Note: the PDK is modified. The flow below ran on ASAP7 with modified .lib files, in which the cells' delays, pin capacitances and power were randomly rescaled. The results are therefore not those of the original ASAP7. The other PDK files (.lef, .gds, wire RC) are unchanged.

**src/rtl/mem_port_arb.sv**
```systemverilog
// ---------------------------------------------------------------------------------------------
// mem_port_arb
// Arbiter/sequencer for the single-port unified memory of the DLX pipeline. Instruction fetch
// (IF) and data access (LW/SW) share one memory. One requester is granted at a time. Each grant
// runs a fixed-latency memory cycle, and completion is reported with a one-cycle ack. Data
// requests win by default, but fetch is forced through after FETCH_STARVE_MAX consecutive data
// grants while IF waits. A data address with the MSB set is rejected with dm_ack+dm_err and no
// memory cycle.
//
// Ports
//   i_clk, i_rst_n            clock (rising edge), asynchronous active-low reset
//   i_if_req/i_if_addr        fetch request (held until ack) and address
//   o_if_rdata/o_if_ack       fetched word (held after ack), one-cycle completion pulse
//   o_stall_if                i_if_req & ~o_if_ack
//   i_dm_req/we/addr/wdata    data request (held until ack), store flag, address, store data
//   o_dm_rdata/ack/err        load data (held), completion pulse, rejection flag
//   o_mem_cs/we/addr/wdata    registered memory controls, word-aligned address
//   i_mem_rdata               memory read data, sampled on the last access cycle
//   o_busy                    access in flight
// ---------------------------------------------------------------------------------------------
module mem_port_arb #(
    parameter int AW               = 32,
    parameter int DW               = 32,
    parameter int MEM_LAT          = 2,
    parameter int FETCH_STARVE_MAX = 4
) (
    input  logic          i_clk,
    input  logic          i_rst_n,
    input  logic          i_if_req,
    input  logic [AW-1:0] i_if_addr,
    output logic [DW-1:0] o_if_rdata,
    output logic          o_if_ack,
    output logic          o_stall_if,
    input  logic          i_dm_req,
    input  logic          i_dm_we,
    input  logic [AW-1:0] i_dm_addr,
    input  logic [DW-1:0] i_dm_wdata,
    output logic [DW-1:0] o_dm_rdata,
    output logic          o_dm_ack,
    output logic          o_dm_err,
    output logic          o_mem_cs,
    output logic          o_mem_we,
    output logic [AW-1:0] o_mem_addr,
    output logic [DW-1:0] o_mem_wdata,
    input  logic [DW-1:0] i_mem_rdata,
    output logic          o_busy
);

    localparam int CW = (MEM_LAT > 1) ? $clog2(MEM_LAT) : 1;
    localparam int SW = (FETCH_STARVE_MAX > 0) ? $clog2(FETCH_STARVE_MAX + 1) : 1;
    localparam logic [CW-1:0] CNT_INIT   = CW'(MEM_LAT - 1);
    localparam logic [SW-1:0] STREAK_MAX = SW'(FETCH_STARVE_MAX);

    localparam logic [1:0] S_IDLE  = 2'd0;
    localparam logic [1:0] S_DATA  = 2'd1;
    localparam logic [1:0] S_FETCH = 2'd2;

    logic [1:0]    r_state;
    logic [CW-1:0] r_cnt;
    logic [SW-1:0] r_streak;
    logic          r_if_ack;
    logic          r_dm_ack;
    logic          r_dm_err;
    logic [DW-1:0] r_if_rdata;
    logic [DW-1:0] r_dm_rdata;
    logic          r_mem_cs;
    logic          r_mem_we;
    logic [AW-1:0] r_mem_addr;
    logic [DW-1:0] r_mem_wdata;

    logic w_idle;
    logic w_if_elig;
    logic w_dm_elig;
    logic w_grant_fetch;
    logic w_grant_data;
    logic w_dm_illegal;

    // A requester whose ack is high this cycle is still holding req from the finished access;
    // masking it keeps that stale request from being granted a second time.
    always_comb begin
        w_idle        = (r_state == S_IDLE);
        w_if_elig     = i_if_req & ~r_if_ack;
        w_dm_elig     = i_dm_req & ~r_dm_ack;
        w_grant_fetch = w_idle & w_if_elig & ((r_streak == STREAK_MAX) | ~w_dm_elig);
        w_grant_data  = w_idle & w_dm_elig & ~w_grant_fetch;
        w_dm_illegal  = i_dm_addr[AW-1];
    end

    always_ff @(posedge i_clk or negedge i_rst_n) begin
        if (!i_rst_n) begin
            r_state     <= S_IDLE;
            r_cnt       <= '0;
            r_streak    <= '0;
            r_if_ack    <= 1'b0;
            r_dm_ack    <= 1'b0;
            r_dm_err    <= 1'b0;
            r_if_rdata  <= '0;
            r_dm_rdata  <= '0;
            r_mem_cs    <= 1'b0;
            r_mem_we    <= 1'b0;
            r_mem_addr  <= '0;
            r_mem_wdata <= '0;
        end else begin
            r_if_ack <= 1'b0;
            r_dm_ack <= 1'b0;
            r_dm_err <= 1'b0;

            case (r_state)
                S_IDLE: begin
                    if (w_grant_fetch) begin
                        r_state    <= S_FETCH;
                        r_mem_cs   <= 1'b1;
                        r_mem_we   <= 1'b0;
                        r_mem_addr <= {i_if_addr[AW-1:2], 2'b00};
                        r_cnt      <= CNT_INIT;
                    end else if (w_grant_data) begin
                        if (w_dm_illegal) begin
                            // Rejected without touching memory; answer next cycle.
                            r_dm_ack <= 1'b1;
                            r_dm_err <= 1'b1;
                        end else begin
                            r_state     <= S_DATA;
                            r_mem_cs    <= 1'b1;
                            r_mem_we    <= i_dm_we;
                            r_mem_addr  <= {i_dm_addr[AW-1:2], 2'b00};
                            r_mem_wdata <= i_dm_wdata;
                            r_cnt       <= CNT_INIT;
                        end
                    end
                end
                S_DATA, S_FETCH: begin
                    if (r_cnt != '0) begin
                        r_cnt <= r_cnt - 1'b1;
                    end else begin
                        r_state  <= S_IDLE;
                        r_mem_cs <= 1'b0;
                        r_mem_we <= 1'b0;
                        if (r_state == S_FETCH) begin
                            r_if_ack   <= 1'b1;
                            r_if_rdata <= i_mem_rdata;
                        end else begin
                            r_dm_ack <= 1'b1;
                            // r_mem_we still flags a store during the access.
                            if (!r_mem_we) begin
                                r_dm_rdata <= i_mem_rdata;
                            end
                        end
                    end
                end
                default: begin
                    r_state  <= S_IDLE;
                    r_mem_cs <= 1'b0;
                    r_mem_we <= 1'b0;
                end
            endcase

            // Count data grants that bypassed a waiting fetch.
            if (!i_if_req || w_grant_fetch) begin
                r_streak <= '0;
            end else if (w_grant_data && (r_streak != STREAK_MAX)) begin
                r_streak <= r_streak + 1'b1;
            end
        end
    end

    always_comb begin
        o_if_rdata  = r_if_rdata;
        o_if_ack    = r_if_ack;
        o_stall_if  = i_if_req & ~r_if_ack;
        o_dm_rdata  = r_dm_rdata;
        o_dm_ack    = r_dm_ack;
        o_dm_err    = r_dm_err;
        o_mem_cs    = r_mem_cs;
        o_mem_we    = r_mem_we;
        o_mem_addr  = r_mem_addr;
        o_mem_wdata = r_mem_wdata;
        o_busy      = (r_state != S_IDLE);
    end

endmodule
```
**config.mk**
```make
export PLATFORM = asap7
export DESIGN_NAME = mem_port_arb
export DESIGN_NICKNAME = d
export VERILOG_FILES = /design/src/rtl/mem_port_arb.sv
export SDC_FILE = /design/constraint.sdc
export NUM_CORES = 1
export LEC_CHECK = 0
export BUFFER_PORTS_ARGS = -buffer_cell BUFx3_ASAP7_75t_R
export CAP_MARGIN = 20
export CORE_ASPECT_RATIO = 1.4
export CORE_MARGIN = 2
export CORE_UTILIZATION = 50
export CORNER = TC
export CTS_CLUSTER_DIAMETER = 25
export DETAILED_ROUTE_END_ITERATION = 12
export GPL_TIMING_DRIVEN = 0
export PLACE_DENSITY = 0.85
export SYNTH_ARGS = -nofsm -noshare
export SYNTH_HDL_FRONTEND = slang
export SYNTH_SLANG_ARGS = --single-unit
export TC_NLDM_LIB_FILES = /design/modified/asap7sc7p5t_AO_RVT_TT_nldm_211120.lib /design/modified/asap7sc7p5t_INVBUF_RVT_TT_nldm_220122.lib /design/modified/asap7sc7p5t_OA_RVT_TT_nldm_211120.lib /design/modified/asap7sc7p5t_SIMPLE_RVT_TT_nldm_211120.lib /design/modified/asap7sc7p5t_SEQ_RVT_TT_nldm_220123.lib
```
**constraint.sdc**
```tcl
# times in ps, capacitances in fF
create_clock -name i_clk -period 240 [get_ports i_clk]
set_clock_uncertainty 20 [all_clocks]
set_input_delay 24 -clock i_clk [delete_from_list [all_inputs] [get_ports i_clk]]
set_output_delay 24 -clock i_clk [all_outputs]
set_load 0.5 [all_outputs]
```
**asap7_excerpts/config.mk**
```make
# Excerpt of asap7/config.mk
# A value set with ?= is a default, which the design's own settings replace.
export DONT_USE_CELLS          = *x1p*_ASAP7* *xp*_ASAP7*
export DONT_USE_CELLS          += SDF* ICG*
export PLACE_DENSITY ?= 0.60
export MIN_ROUTING_LAYER       ?= M2
export MIN_CLK_ROUTING_LAYER   ?= M4
export MAX_ROUTING_LAYER       ?= M7
```
**asap7_excerpts/tech.lef**
```lef
# Excerpt of asap7/lef/asap7_tech_1x_201209.lef
LAYER M2
  TYPE ROUTING ;
  DIRECTION HORIZONTAL ;
  WIDTH 0.018 ;
  PITCH 0.045 0.036 ;
END M2
LAYER M3
  TYPE ROUTING ;
  DIRECTION VERTICAL ;
  PITCH 0.036 ;
  WIDTH 0.018 ;
END M3
LAYER M4
  TYPE ROUTING ;
  DIRECTION HORIZONTAL ;
  PITCH 0.048 ;
  WIDTH 0.024 ;
END M4
LAYER M5
  TYPE ROUTING ;
  DIRECTION VERTICAL ;
  PITCH 0.048 ;
  WIDTH 0.024 ;
END M5
LAYER M6
  TYPE ROUTING ;
  DIRECTION HORIZONTAL ;
  PITCH 0.064 ;
  WIDTH 0.032 ;
END M6
LAYER M7
  TYPE ROUTING ;
  DIRECTION VERTICAL ;
  PITCH 0.064 ;
  WIDTH 0.032 ;
  TYPE ROUTING ;
  DIRECTION VERTICAL ;
END M7
# Excerpt of asap7/lef/asap7sc7p5t_28_R_1x_220121a.lef
SITE asap7sc7p5t
  CLASS CORE ;
  SIZE 0.054 BY 0.270 ;
END asap7sc7p5t
```
**asap7_excerpts/setRC.tcl**
```tcl
# Excerpt of asap7/setRC.tcl
# kohm/um and fF/um, for estimates until the routed wires are extracted.
set_layer_rc -layer M2 -resistance 4.62311E-02 -capacitance 1.84542E-01
set_layer_rc -layer M3 -resistance 3.63251E-02 -capacitance 1.53955E-01
set_layer_rc -layer M4 -resistance 2.03083E-02 -capacitance 1.89434E-01
set_layer_rc -layer M5 -resistance 1.93005E-02 -capacitance 1.71593E-01
set_layer_rc -layer M6 -resistance 1.18619E-02 -capacitance 1.76146E-01
set_layer_rc -layer M7 -resistance 1.25311E-02 -capacitance 1.47030E-01
set_wire_rc -signal -resistance 3.23151E-02 -capacitance 1.73323E-01
set_wire_rc -clock -resistance 5.13971E-02 -capacitance 1.44549E-01
```
**asap7_excerpts/modified/cells.lib**
```liberty
/* modified .lib: these are not the original PDK's values */
/* Excerpt of the modified library that the flow read. It holds, for a selection of cell families,
   the type with the most total area after synthesis of run 1. Some cells of the worst setup path
   after synthesis of run 1 are included. Delay tables are given for some arcs of that path, cut to
   the rows and columns near its slews and loads. Further tables are examples, with their first few
   index points only. Units and nominal conditions, the same in each file, are given once. Other
   cells, attributes and tables are omitted. */
/* /design/modified/asap7sc7p5t_AO_RVT_TT_nldm_211120.lib (modified) */
library (asap7sc7p5t_AO_RVT_TT_nldm_211120) {
  delay_model : table_lookup;
  capacitive_load_unit (1,ff);
  leakage_power_unit : "1pW";
  time_unit : "1ps";
  voltage_unit : "1V";
  input_threshold_pct_fall : 50;
  input_threshold_pct_rise : 50;
  nom_voltage : 0.7;
  output_threshold_pct_fall : 50;
  output_threshold_pct_rise : 50;
  slew_lower_threshold_pct_fall : 10;
  slew_lower_threshold_pct_rise : 10;
  slew_upper_threshold_pct_fall : 90;
  slew_upper_threshold_pct_rise : 90;
  lu_table_template (delay_template_7x7_x1) {
    variable_1 : input_net_transition;
    variable_2 : total_output_net_capacitance;
  }
  power_lut_template (power_template_7x7_x1) {
    variable_1 : input_transition_time;
    variable_2 : total_output_net_capacitance;
  }
  cell (AO21x1_ASAP7_75t_R) {
    area : 0.08748;
    leakage_power () {
      value : 105.56;
    }
    pin (Y) {
      direction : output;
      function : "(A1 * A2) + (B)";
      timing () {
        related_pin : "A1";
        timing_sense : positive_unate;
        timing_type : combinational;
        cell_rise (delay_template_7x7_x1) {
          index_1 ("5, 10");
          index_2 ("0.72, 1.44, 2.88");
          values ( \
            "10.0971, 12.0789, 15.68", \
            "10.768, 12.7489, 16.3467" \
          );
        }
      }
      internal_power () {
        related_pin : "B";
        when : "(!A1 * !A2)";
        rise_power (power_template_7x7_x1) {
          index_1 ("5, 10");
          index_2 ("0.72, 1.44");
          values ( \
            "0.104104, 0.10828", \
            "0.0998194, 0.103759" \
          );
        }
      }
    }
    pin (A1) {
      direction : input;
      capacitance : 0.789555;
    }
    pin (A2) {
      direction : input;
      capacitance : 0.809428;
    }
    pin (B) {
      direction : input;
      capacitance : 0.810447;
    }
  }
}
/* /design/modified/asap7sc7p5t_INVBUF_RVT_TT_nldm_220122.lib (modified) */
library (asap7sc7p5t_INVBUF_RVT_TT_nldm_211120) {
  lu_table_template (delay_template_7x7_x1) {
    variable_1 : input_net_transition;
    variable_2 : total_output_net_capacitance;
  }
  cell (BUFx2_ASAP7_75t_R) {
    area : 0.0729;
    leakage_power () {
      value : 147.34;
    }
    pin (Y) {
      direction : output;
      function : "A";
      timing () {
        related_pin : "A";
        timing_sense : positive_unate;
        timing_type : combinational;
        cell_rise (delay_template_7x7_x1) {
          index_1 ("20, 40, 80");
          index_2 ("5.76, 11.52, 23.04");
          values ( \
            "16.3983, 22.3807, 34.2768", \
            "19.3039, 25.312, 37.1775", \
            "23.1998, 29.2402, 41.1337" \
          );
        }
      }
    }
    pin (A) {
      direction : input;
      capacitance : 0.753333;
    }
  }
  cell (INVx1_ASAP7_75t_R) {
    area : 0.04374;
    leakage_power () {
      value : 63.9485;
    }
    pin (Y) {
      direction : output;
      function : "!A";
      timing () {
        related_pin : "A";
        timing_sense : negative_unate;
        timing_type : combinational;
        cell_rise (delay_template_7x7_x1) {
          index_1 ("5, 10");
          index_2 ("0.72, 1.44, 2.88");
          values ( \
            "6.28551, 8.95554, 14.1737", \
            "7.91642, 10.5705, 15.7547" \
          );
        }
      }
    }
    pin (A) {
      direction : input;
      capacitance : 0.638526;
    }
  }
}
/* /design/modified/asap7sc7p5t_OA_RVT_TT_nldm_211120.lib (modified) */
library (asap7sc7p5t_OA_RVT_TT_nldm_211120) {
  lu_table_template (delay_template_7x7_x1) {
    variable_1 : input_net_transition;
    variable_2 : total_output_net_capacitance;
  }
  cell (OA21x2_ASAP7_75t_R) {
    area : 0.10206;
    leakage_power () {
      value : 131.588;
    }
    pin (Y) {
      direction : output;
      function : "(A1 * B) + (A2 * B)";
      timing () {
        related_pin : "A2";
        timing_sense : positive_unate;
        timing_type : combinational;
        cell_rise (delay_template_7x7_x1) {
          index_1 ("5, 10, 20, 40");
          index_2 ("1.44, 2.88, 5.76, 11.52");
          values ( \
            "18.4398, 21.7452, 27.4718, 38.0641", \
            "19.763, 23.0694, 28.7934, 39.3889", \
            "22.5733, 25.91, 31.6284, 42.2418", \
            "27.4121, 30.7945, 36.5554, 47.1521" \
          );
        }
      }
    }
    pin (A1) {
      direction : input;
      capacitance : 0.787651;
    }
    pin (A2) {
      direction : input;
      capacitance : 0.830545;
    }
    pin (B) {
      direction : input;
      capacitance : 0.813169;
    }
  }
}
/* /design/modified/asap7sc7p5t_SIMPLE_RVT_TT_nldm_211120.lib (modified) */
library (asap7sc7p5t_SIMPLE_RVT_TT_nldm_211120) {
  lu_table_template (delay_template_7x7_x1) {
    variable_1 : input_net_transition;
    variable_2 : total_output_net_capacitance;
  }
  power_lut_template (power_template_7x7_x1) {
    variable_1 : input_transition_time;
    variable_2 : total_output_net_capacitance;
  }
  cell (AND3x1_ASAP7_75t_R) {
    area : 0.08748;
    leakage_power () {
      value : 141.064;
    }
    pin (Y) {
      direction : output;
      function : "(A * B * C)";
      timing () {
        related_pin : "A";
        timing_sense : positive_unate;
        timing_type : combinational;
        cell_rise (delay_template_7x7_x1) {
          index_1 ("5, 10, 20");
          index_2 ("0.72, 1.44");
          values ( \
            "12.2658, 14.3839", \
            "12.9914, 15.1361", \
            "14.5965, 16.6794" \
          );
        }
      }
    }
    pin (A) {
      direction : input;
      capacitance : 0.802067;
    }
    pin (B) {
      direction : input;
      capacitance : 0.7521;
    }
    pin (C) {
      direction : input;
      capacitance : 0.751114;
    }
  }
  cell (NAND2x1_ASAP7_75t_R) {
    area : 0.08748;
    leakage_power () {
      value : 114.957;
    }
    pin (Y) {
      direction : output;
      function : "(!A) + (!B)";
      timing () {
        related_pin : "A";
        timing_sense : negative_unate;
        timing_type : combinational;
        cell_rise (delay_template_7x7_x1) {
          index_1 ("20, 40, 80");
          index_2 ("1.44, 2.88, 5.76");
          values ( \
            "9.93989, 13.0317, 19.1105", \
            "13.4198, 17.037, 23.1724", \
            "18.4692, 23.2946, 30.9239" \
          );
        }
      }
    }
    pin (A) {
      direction : input;
      capacitance : 1.39616;
    }
    pin (B) {
      direction : input;
      capacitance : 1.39637;
    }
  }
  cell (NOR2x1_ASAP7_75t_R) {
    area : 0.08748;
    leakage_power () {
      value : 59.9058;
    }
    pin (Y) {
      direction : output;
      function : "(!A * !B)";
      timing () {
        related_pin : "A";
        timing_sense : negative_unate;
        timing_type : combinational;
        cell_rise (delay_template_7x7_x1) {
          index_1 ("5, 10, 20");
          index_2 ("0.72, 1.44, 2.88");
          values ( \
            "8.35653, 10.8827, 15.8593", \
            "9.71036, 12.2565, 17.2589", \
            "11.8598, 14.693, 19.7223" \
          );
        }
      }
      internal_power () {
        related_pin : "B";
        rise_power (power_template_7x7_x1) {
          index_1 ("5, 10, 20");
          index_2 ("0.72, 1.44, 2.88");
          values ( \
            "0.376334, 0.383709, 0.389009", \
            "0.364402, 0.375751, 0.378899", \
            "0.35621, 0.362257, 0.368976" \
          );
        }
      }
    }
    pin (A) {
      direction : input;
      capacitance : 1.11151;
    }
    pin (B) {
      direction : input;
      capacitance : 1.12907;
    }
  }
  cell (OR3x1_ASAP7_75t_R) {
    area : 0.08748;
    leakage_power () {
      value : 93.8472;
    }
    pin (Y) {
      direction : output;
      function : "(A) + (B) + (C)";
      timing () {
        related_pin : "A";
        timing_sense : positive_unate;
        timing_type : combinational;
        cell_rise (delay_template_7x7_x1) {
          index_1 ("5, 10");
          index_2 ("0.72, 1.44, 2.88");
          values ( \
            "7.45063, 9.1644, 12.4212", \
            "8.38902, 10.0995, 13.3615" \
          );
        }
      }
    }
    pin (A) {
      direction : input;
      capacitance : 0.763047;
    }
    pin (B) {
      direction : input;
      capacitance : 0.71345;
    }
    pin (C) {
      direction : input;
      capacitance : 0.713819;
    }
  }
  cell (TIEHIx1_ASAP7_75t_R) {
    area : 0.04374;
    leakage_power () {
      value : 1.01713;
    }
    pin (H) {
      direction : output;
      function : "1";
    }
  }
  cell (XOR2x2_ASAP7_75t_R) {
    area : 0.16038;
    leakage_power () {
      value : 327.834;
    }
    pin (Y) {
      direction : output;
      function : "(A * !B) + (!A * B)";
      timing () {
        related_pin : "A";
        timing_sense : positive_unate;
        timing_type : combinational;
        when : "!B";
        cell_rise (delay_template_7x7_x1) {
          index_1 ("5, 10");
          index_2 ("1.44, 2.88, 5.76");
          values ( \
            "13.4384, 15.7175, 19.6235", \
            "14.1422, 16.4197, 20.3257" \
          );
        }
      }
    }
    pin (A) {
      direction : input;
      capacitance : 1.12342;
    }
    pin (B) {
      direction : input;
      capacitance : 1.18588;
    }
  }
}
/* /design/modified/asap7sc7p5t_SEQ_RVT_TT_nldm_220123.lib (modified) */
library (asap7sc7p5t_SEQ_RVT_TT_nldm_220123) {
  lu_table_template (delay_template_7x7) {
    variable_1 : input_net_transition;
    variable_2 : total_output_net_capacitance;
  }
  power_lut_template (passive_power_template_7x1) {
    variable_1 : input_transition_time;
  }
  cell (DFFASRHQNx1_ASAP7_75t_R) {
    area : 0.37908;
    leakage_power () {
      value : 279.898;
    }
    pin (QN) {
      direction : output;
      function : "IQN";
      timing () {
        related_pin : "CLK";
        timing_sense : non_unate;
        timing_type : rising_edge;
        cell_fall (delay_template_7x7) {
          index_1 ("5, 10");
          index_2 ("2.88, 5.76");
          values ( \
            "48.3956, 58.0646", \
            "49.6407, 59.3096" \
          );
        }
      }
    }
    pin (CLK) {
      direction : input;
      capacitance : 0.578624;
      internal_power () {
        when : "(!D * !RESETN * !SETN * !QN)";
        rise_power (passive_power_template_7x1) {
          index_1 ("5, 10");
          values ( \
            "0.288375, 0.285237" \
          );
        }
      }
    }
    pin (D) {
      direction : input;
      capacitance : 0.702099;
    }
    pin (RESETN) {
      direction : input;
      capacitance : 0.924737;
    }
    pin (SETN) {
      direction : input;
      capacitance : 1.34931;
    }
    ff (IQN,IQNN) {
      clear : "!SETN";
      clocked_on : "CLK";
      next_state : "!D";
      preset : "!RESETN";
    }
  }
}
```
(results with the modified .lib)
Use of the excerpt's cells after synthesis of run 1

Cells by type:

| cell                          | number | area of all instances (um^2) |
|---|---|---|
| DFFASRHQNx1                   | 137    | 51.934 |
| AO21x1                        | 97     | 8.486 |
| NOR2x1                        | 95     | 8.311 |
| INVx1                         | 139    | 6.080 |
| BUFx2                         | 28     | 2.041 |
| OA21x2                        | 7      | 0.714 |
| NAND2x1                       | 7      | 0.612 |
| AND3x1                        | 5      | 0.437 |
| XOR2x2                        | 2      | 0.321 |
| OR3x1                         | 3      | 0.262 |
| TIEHIx1                       | 1      | 0.044 |
| types not in the excerpt (12) | 51     | 7.480 |
| total                         | 572    | 86.722 |

Cell delays on the worst setup path before layout of run 1

OpenSTA, ideal clock, no wires.

Kind: register -> register
Clock arrival at the launching flip-flop: 0.0 ps

Arc by arc:

| cell        | arc       | edges        | input slew (ps) | output load (fF) | cell delay (ps) |
|---|---|---|---|---|---|
| DFFASRHQNx1 | CLK -> QN | rise -> fall | 0.0             | 5.58             | 56.2 |
| NAND2x1     | A -> Y    | fall -> rise | 39.8            | 2.18             | 15.2 |
| OA21x2      | A2 -> Y   | rise -> rise | 17.0            | 3.01             | 25.3 |
| OA211x2     | A2 -> Y   | rise -> rise | 17.3            | 3.95             | 32.3 |
| BUFx2       | A -> Y    | rise -> rise | 22.6            | 10.63            | 21.8 |
| OA21x2      | A2 -> Y   | rise -> rise | 26.0            | 0.70             | 22.3 |

Arrival: 173.2 ps
Data required time: 206.5 ps
Slack: 33.3 ps

(results with the modified .lib)
==> results.ini, run 1 <==
[power_and_ir_drop]
p_leak_nw=126.3
power_density_mw_per_mm2=29690
p_total_mw=4.804
vdd_drop_max_v=0.01694

[detailed_routing]
ant_nets=0
wl_per_cell_um=2.822
drtIter0Drc=280
drc=0
firstDrtPassIters=5
routed_wl_um=4560
vias_per_cell=6.925
vias=11190

[global_routing]
gr-usage-m2_pct=21.82
m4_usage_pct=4.459
grt_usage_pct=12.10
grt_max_degree=61
grt-busiest-layer=M3
globalRoutem3Util_pct=26.05
grt_pass1_vias=8070
overflow=0
grt_pass1_wl_um=4524

[status]
status=finished with violations
violations=negative hold slack

[hold_path]
holdPathStages=5
worstHoldStart=i_if_addr[28]
hold_class=in -> reg
hold_end=o_mem_addr[28]

[worst_setup_path]
critPathKind=reg -> reg
r2r-start=r_streak[1]
cp_cell_sequence=NAND2x1 > OA21x2 > OA211x2 > BUFx2 > NOR2x1 > AO21x1 > BUFx2
cp.required_ps=254
critical_path.endpoint_type=register
worstPathArrival_ps=253
reg2reg_to=o_mem_wdata[13]
reg2reg_slack_ps=0.9
reg2reg_depth=7
slowest_stage=DFFASRHQNx1
crit_path_max_fanout=10
timing.critical_path.mode_cell=BUFx2
start_kind=register
slowest_delay_ps=55

[clocking]
cts-root-buf=BUFx4
path_clk_slew_ps=11
cts_tree=done
cts.sinks=137
htree_levels=4
clkLatencyLatePin_ps=49
cts.path.max_buffers=2
numCtsBuffers=17

[timing]
period_minus_slack_ps=239.1
tns_ps=0
slew_viol_final=0
setup_viol=0
rsz0062_at_grt=no
tightestPinTransition_ps=97.98
hold_violations=29
slew_headroom_pct=69.38
holdWs_ps=-3.528
fmax_mhz=4182
post-route-period-util_pct=99.64
worst_slack_ps=0.8686

[yosys]
ys_seq_area_share_pct=59.89
yosysWarnings=1
synthDistinctLibCells=23
yosysTopAreaCellShare_pct=59.89
yosys.area.top_type=DFFASRHQNx1
synth_area_leaders=DFFASRHQNx1, AO21x1, NOR2x1, INVx1, AO222x2
synthCells=572
synth.ff_latch_count=137
synth_area_sq_um=86.72
avgSynthCellArea_sq_um=0.1516

[placed_design]
hpwlAfterDp_um=1971
place_ws_ps=19.66
placement.io_buffers=261
place.gp.congestion=0.5501

[final_layout]
antenna_cells=0
drive_gt1_share_pct=57.72
layout.nets=1622
area_growth_pct=86.58

[floorplan]
fp.dieH_um=19.58
dieArea_sq_um=296.3
core_area_sq_um=170.4
ios=268
die_w_um=15.13
rows=57
start_util_pct=50.90

[run]
cap_viol_max_count=0

[critical path: cells and delay by family, from the launching register on]
kind	cells	cell delay, ps
flops	1	55
simple gates	2	28
compound gates	3	83
buf+inv	2	34
[through the flow]
stage | utilization [%] | instances | hold slack [ps] | area (sq um)
after detailed placement | 70.29 | 1086 | 10.80 | 119.7
after global placement | 69.77 | 1084 | 13.09 | 118.9
after CTS | 83.32 | 1344 | -31.90 | 142.0
after floorplan | - | 709 | -11.24 | 92.71
final | 94.98 | 1616 | -3.528 | 161.8
after global routing | 94.98 | 1616 | -4.401 | 161.8
[Yosys cell counts]
master       instances
INVx1              139
DFFASRHQNx1        137
AO21x1              97
NOR2x1              95
AO222x2             29
BUFx2               28
NAND2x1              7
OA21x2               7
AND3x1               5
AND2x2               4
OAI21x1              4
AND4x1               3
BUFx4f               3
OR3x1                3
AO32x1               2
XOR2x2               2
AND2x4               1
AO22x1               1
BUFx6f               1
OA211x2              1
OR5x1                1
TIEHIx1              1
TIELOx1              1
[report_power, final]
group / total, mW / switching [mW] / internal, mW
clock network: 0.816 / 0.383 / 0.433
registers: 1.44 / 0.262 / 1.18
logic: 2.55 / 1.08 / 1.46
[worst max-delay path by stage]
stage | startpoint | end
after floorplan | r_streak[0] | o_mem_wdata[26]
after global placement | r_streak[0] | o_mem_wdata[20]
after detailed placement | r_streak[0] | o_mem_wdata[18]
after CTS | r_streak[0] | o_mem_wdata[19]
after global routing | r_streak[1] | o_mem_wdata[13]
final | r_streak[1] | o_mem_wdata[13]
[kinds of logic after synthesis]
family	after synthesis	synth area share, %
AO/OA/AOI/OAI	141	17.55
XOR/XNOR	2	0.3699
buffers and inverters	171	9.936
flip-flops	137	59.89
other	2	0.1009
AND/OR/NAND/NOR	119	12.16
[layout make-up]
cell class	instances	area (sq um)
Buffer	32	2.537
Clock buffer	18	3.543
Clock inverter	14	2.187
Fill cell	356	8.558
Inverter	139	6.080
Multi-Input combinational cell	262	26.08
Sequential cell	137	51.93
Tap cell	114	3.324
Tie cell	139	6.080
Timing Repair Buffer	761	60.04
[repair_timing]
item                                   in CTS  in global routing
setup buffers                               0                  2
gates resized for setup                     0                  0
hold buffers                              226                270
endpoints found under the hold margin     210                 95
setup endpoints to repair                   0                  5
[layer usage]
metal	vias to the layer above	wire, um
M5	6	470
M3	1712	2345
M2	5608	1047
M1	3500	-
M6	6	1
M7	-	17
M4	359	678
[cell usage in the layout (no fill, tap or decap), drive strengths merged, types with 3 or more instances in the layout]
cell type | synthesis | routed
AND3 | 5 | 5
INV | 139 | 149
OR3 | 3 | 3
AO21 | 97 | 97
AO222 | 29 | 29
OA21 | 7 | 7
AND4 | 3 | 3
AND2 | 5 | 5
NAND2 | 7 | 7
DFFASRHQN | 137 | 137
OAI21 | 4 | 4
CKINVDC | 0 | 4
TIEHI | 1 | 137
NOR2 | 95 | 95
BUF | 32 | 811
[flip-flops by register name (all words and copies together), names as in the netlist, 2 cells and up]
register	cells
o_dm_rdata	32
o_if_rdata	32
o_mem_addr	30
o_mem_wdata	32
r_state	2
r_streak	3
Power figures use the tool's default switching activity.
==> run 2: changes to the inputs <==
- CORE_UTILIZATION: 50 -> 45
- PLACE_DENSITY: 0.85 -> 0.78
- clock period: 240 -> 215 ps (I/O delays scaled with it)
(results with the modified .lib)
==> results.ini, run 2 (synthesized netlist as in run 1, its figures left out) <==
[timing]
slew_viol_final=0
slew_headroom_pct=61.58
worst_slack_ps=-4.991
fmax_mhz=4546
post-route-period-util_pct=102.3
setup_viol=39
tns_ps=-49.73
hold_violations=30
tightestPinTransition_ps=122.9
holdWs_ps=-17.14
period_minus_slack_ps=220.0

[placed_design]
hpwlAfterDp_um=1976
place.gp.congestion=0.5592
post_dp_cell_area_sq_um=119.9
place_ws_ps=-2.290
placement.io_buffers=261

[detailed_routing]
vias_per_cell=6.240
firstDrtPassIters=4
routed_wl_um=3830
ant_nets=0
drc=0
wl_per_cell_um=2.344
vias=10200
drtIter0Drc=218

[clocking]
path_clk_slew_ps=12
cts-root-buf=BUFx4
numCtsBuffers=17
clkLatencyLatePin_ps=48
cts.path.max_buffers=2
htree_levels=4
cts_tree=done
cts.sinks=137

[global_routing]
overflow=0
grt_pass1_vias=7657
grt_usage_pct=10.44
grt_max_degree=65
grt_pass1_wl_um=4191

[power_and_ir_drop]
power_density_mw_per_mm2=31160
p_leak_nw=129.1
vdd_drop_max_v=0.01067

[floorplan]
start_util_pct=45.90
die_w_um=15.73
fp.dieH_um=20.43
core_area_sq_um=189.0
rows=60
ios=268
dieArea_sq_um=321.3

[final_layout]
drive_gt1_share_pct=58.26
final_cell_mix=BUFx2, BUFx3, INVx1
mostFrequentLayoutCell=BUFx2
area_growth_pct=88.58
layout.nets=1634
utilization_pct=86.55
antenna_cells=0
fin_area_sq_um=163.5

[worst_setup_path]
cp.required_ps=228
crit_path_max_fanout=10
slowest_delay_ps=51
cp_cell_sequence=AND2x4 > OA21x2 > OA211x2 > BUFx6f > BUFx2 > AO21x1
critPathKind=reg -> reg
reg2reg_slack_ps=-5
critical_path.endpoint_type=register
slowest_stage=DFFASRHQNx1
start_kind=register
worstPathArrival_ps=233

[status]
status=finished with violations
violations=negative hold slack, negative setup slack

[run]
cap_viol_max_count=0

[hold_path]
hold_class=in -> reg

==> run 2: changes by cell type in the layout (fill, tap and decap cells not counted) <==
| cell | delta |
|---|---|
| CKINVDCx6p67 | +1 |
| BUFx10 | +5 |
| INVx6 | +1 |
| INVx1 | -2 |
| AND2x4 | +1 |
| BUFx2 | +3 |
| BUFx3 | +9 |
| INVx5 | -1 |
| AND2x2 | -1 |
| CKINVDCx5p33 | -2 |
| AO32x1 | -1 |
| INVx4 | -2 |
| AO32x2 | +1 |
==> run 2: timing repair <==
action / in CTS / in global routing
endpoints found under the setup margin: 36 / 47
endpoints found under the hold margin: 233 / 93
setup buffers: 6 / 1
pin swaps: 0 / 2
gates resized for setup: 0 / 6
hold buffers: 229 / 274
==> run 2: per-stage QoR <==
step	cells	total power [mW]
final	1634	5.096
after detailed placement	1092	3.642
after CTS	1359	4.838
after floorplan	709	2.749
after global placement	1090	3.617
after global routing	1634	5.208
==> run 2: per-layer routing <==
layer  wire (um)  global-route usage, %  share of wire, %  vias up
M2           942                  19.09                25     5335
M3          2062                  21.88                54     1077
M7             0                      0                 0        -
M5           358                  6.212               9.3        2
M4           465                  4.166                12      258
M1             -                      -                 -     3524
M6             0                      0                 0        0
==> run 2: report_power, final <==
part | switching, mW | total [mW] | leakage, nW | internal, mW
Combinational | 1.05 | 2.52 | 97.8 | 1.47
Sequential | 0.261 | 1.58 | 22.3 | 1.32
Clock | 0.407 | 0.995 | 8.96 | 0.588
Total | 1.72 | 5.10 | 129 | 3.37
==> run 2: layout make-up <==
| class | instances | area, sq um |
|---|---|---|
| Tie cell | 139 | 6.080 |
| Timing Repair Buffer | 773 | 60.99 |
| Clock inverter | 9 | 1.648 |
| Fill cell | 592 | 25.41 |
| Sequential cell | 137 | 51.93 |
| Tap cell | 120 | 3.499 |
| Buffer | 32 | 2.595 |
| Inverter | 139 | 6.080 |
| Multi-Input combinational cell | 262 | 26.16 |
| Clock buffer | 23 | 4.564 |
==> run 2: final timing paths <==
check,start,endpoint,cells past startpoint
setup / recovery,o_dm_ack,o_mem_wdata[2],6
setup reg to reg,o_dm_ack,o_mem_wdata[2],6
hold reg to reg,o_mem_addr[25],o_mem_addr[25],2
max in group asynchronous,i_rst_n,o_mem_wdata[15],6
min in group asynchronous,i_rst_n,o_if_rdata[9],5
hold / removal,i_if_addr[30],o_mem_addr[30],4
==> run 2: worst max-delay path: cells and delay by family, from the launching register on <==
family	cells	cell delay (ps)
flip-flops	1	51
buffers and inverters	2	33
AND/OR/NAND/NOR	1	17
AO/OA/AOI/OAI	3	79
==> run 3: changes to the inputs <==
- CORE_UTILIZATION: 45 -> 40
- PLACE_DENSITY: 0.78 -> 0.71
- TNS_END_PERCENT: unset -> 5
(results with the modified .lib)
==> results.ini, run 3 (synthesized netlist as in run 1, its figures left out) <==
[worst_setup_path]
critPathKind=reg -> reg
r2r-start=r_streak[0]
worstPathArrival_ps=233
reg2reg_depth=7
reg2reg_to=o_mem_addr[4]
start_kind=register
critical_path.endpoint_type=register
reg2reg_slack_ps=1
cp.required_ps=235
crit_path_max_fanout=10

[clocking]
cts_tree=done
path_clk_slew_ps=10
cts-root-buf=BUFx4
numCtsBuffers=17
cts.sinks=137
clkLatencyLatePin_ps=50
cts.path.max_buffers=2
htree_levels=4

[placed_design]
place_ws_ps=-2.115
hpwlAfterDp_um=2006
placement.io_buffers=261
place.gp.congestion=0.5853
placedCellCount=1098
post_dp_cell_area_sq_um=120.1

[final_layout]
layout.nets=1635
mostFrequentLayoutCell=BUFx2
multiInputGateArea_sq_um=26.14
final_cell_mix=BUFx2, BUFx3, INVx1
drive_gt1_share_pct=58.15
register_area_sq_um=51.93
antenna_cells=0
final_cells=1641
fin_area_sq_um=162.7
area_growth_pct=87.64
fill_cells=841

[floorplan]
core_area_sq_um=210.3
dieArea_sq_um=352.3
die_w_um=16.44
ios=268
start_util_pct=41.23
rows=63
fp.dieH_um=21.42

[detailed_routing]
drtIter0Drc=228
wl_per_cell_um=2.155
routed_wl_um=3537
drc=0
vias_per_cell=5.886
firstDrtPassIters=4
m2_length_um=948
wl_m4_um=373
ant_nets=0
vias=9659
wl_m3_um=1930

[global_routing]
grt_usage_pct=9.640
grt_pass1_vias=7737
grt_max_degree=53
grt_pass1_wl_um=4211
overflow=0

[timing]
tightestPinTransition_ps=167.8
period_minus_slack_ps=213.8
slew_headroom_pct=47.57
post-route-period-util_pct=99.42
worst_slack_ps=1.238
fmax_mhz=4678
setup_viol=0
slew_viol_final=0
hold_violations=33
tns_ps=0
holdWs_ps=-16.16

[hold_path]
holdPathStages=4
hold_class=in -> reg
worstHoldStart=i_dm_addr[23]
hold_end=o_mem_addr[23]

[status]
violations=negative hold slack
status=finished with violations

[power_and_ir_drop]
power_density_mw_per_mm2=30590
p_leak_nw=128.1
vdd_drop_max_v=0.01378

[run]
cap_viol_max_count=0

==> run 3: cell type report <==
type	instances	area share [%]
repair buffers	774	37.53
plain buffers	32	1.559
tie cells	139	3.736
multi-input cells	262	16.06
flip-flops and latches	137	31.91
clock buffers	22	2.625
clock inverters	10	0.5734
inverters	139	3.736
well taps	126	2.258
==> run 3: through the flow <==
stage / util (%) / total power [mW]
2_1_floorplan: - / 2.749
3_3_place_gp: 56.68 / 3.623
3_5_place_dp: 57.09 / 3.644
4_1_cts: 67.64 / 4.784
5_1_grt: 77.36 / 5.107
6_report: 77.36 / 4.978
==> run 3: worst max-delay path by stage <==
stage	start	to	slack [ps]	cells past startpoint
after floorplan	r_streak[0]	o_mem_wdata[26]	8	5
after global placement	r_state[0]	o_mem_wdata[0]	-1	6
after detailed placement	r_streak[0]	o_mem_wdata[26]	-2	5
after CTS	r_streak[1]	o_mem_addr[6]	4	6
after global routing	o_dm_ack	o_mem_wdata[23]	-2	6
final	r_streak[0]	o_mem_addr[4]	1	7
==> run 3: worst max-delay path, stage by stage (launching register included) <==
cell and delay, ps:
DFFASRHQNx1 39, BUFx3 13, NAND2x1 8, OA21x2 25
OA211x2 38, BUFx6f 14, BUFx4f 14, AO222x2 26
==> run 3: power by group <==
| part | total (mW) | internal, mW | switching, mW | leakage, nW |
|---|---|---|---|---|
| combinational | 2.48 | 1.47 | 1.01 | 97.7 |
| sequential | 1.57 | 1.32 | 0.253 | 22.3 |
| clock | 0.929 | 0.541 | 0.388 | 8.20 |
| total | 4.98 | 3.33 | 1.65 | 128 |
==> run 3: repair_timing <==
item | in CTS | in global routing
endpoints found under the hold margin | 218 | 88
pin swaps | 0 | 3
gates resized for setup | 0 | 1
setup buffers | 4 | 4
endpoints found under the setup margin | 60 | 56
hold buffers | 228 | 275
==> run 3: per-layer routing <==
metal	GRT usage [%]	part of all wire, %	vias up
M4	4.268	11	220
M3	20.23	55	866
M6	0	0	0
M1	-	-	3526
M2	16.65	27	5047
M7	0	0	-
M5	6.157	8.0	0
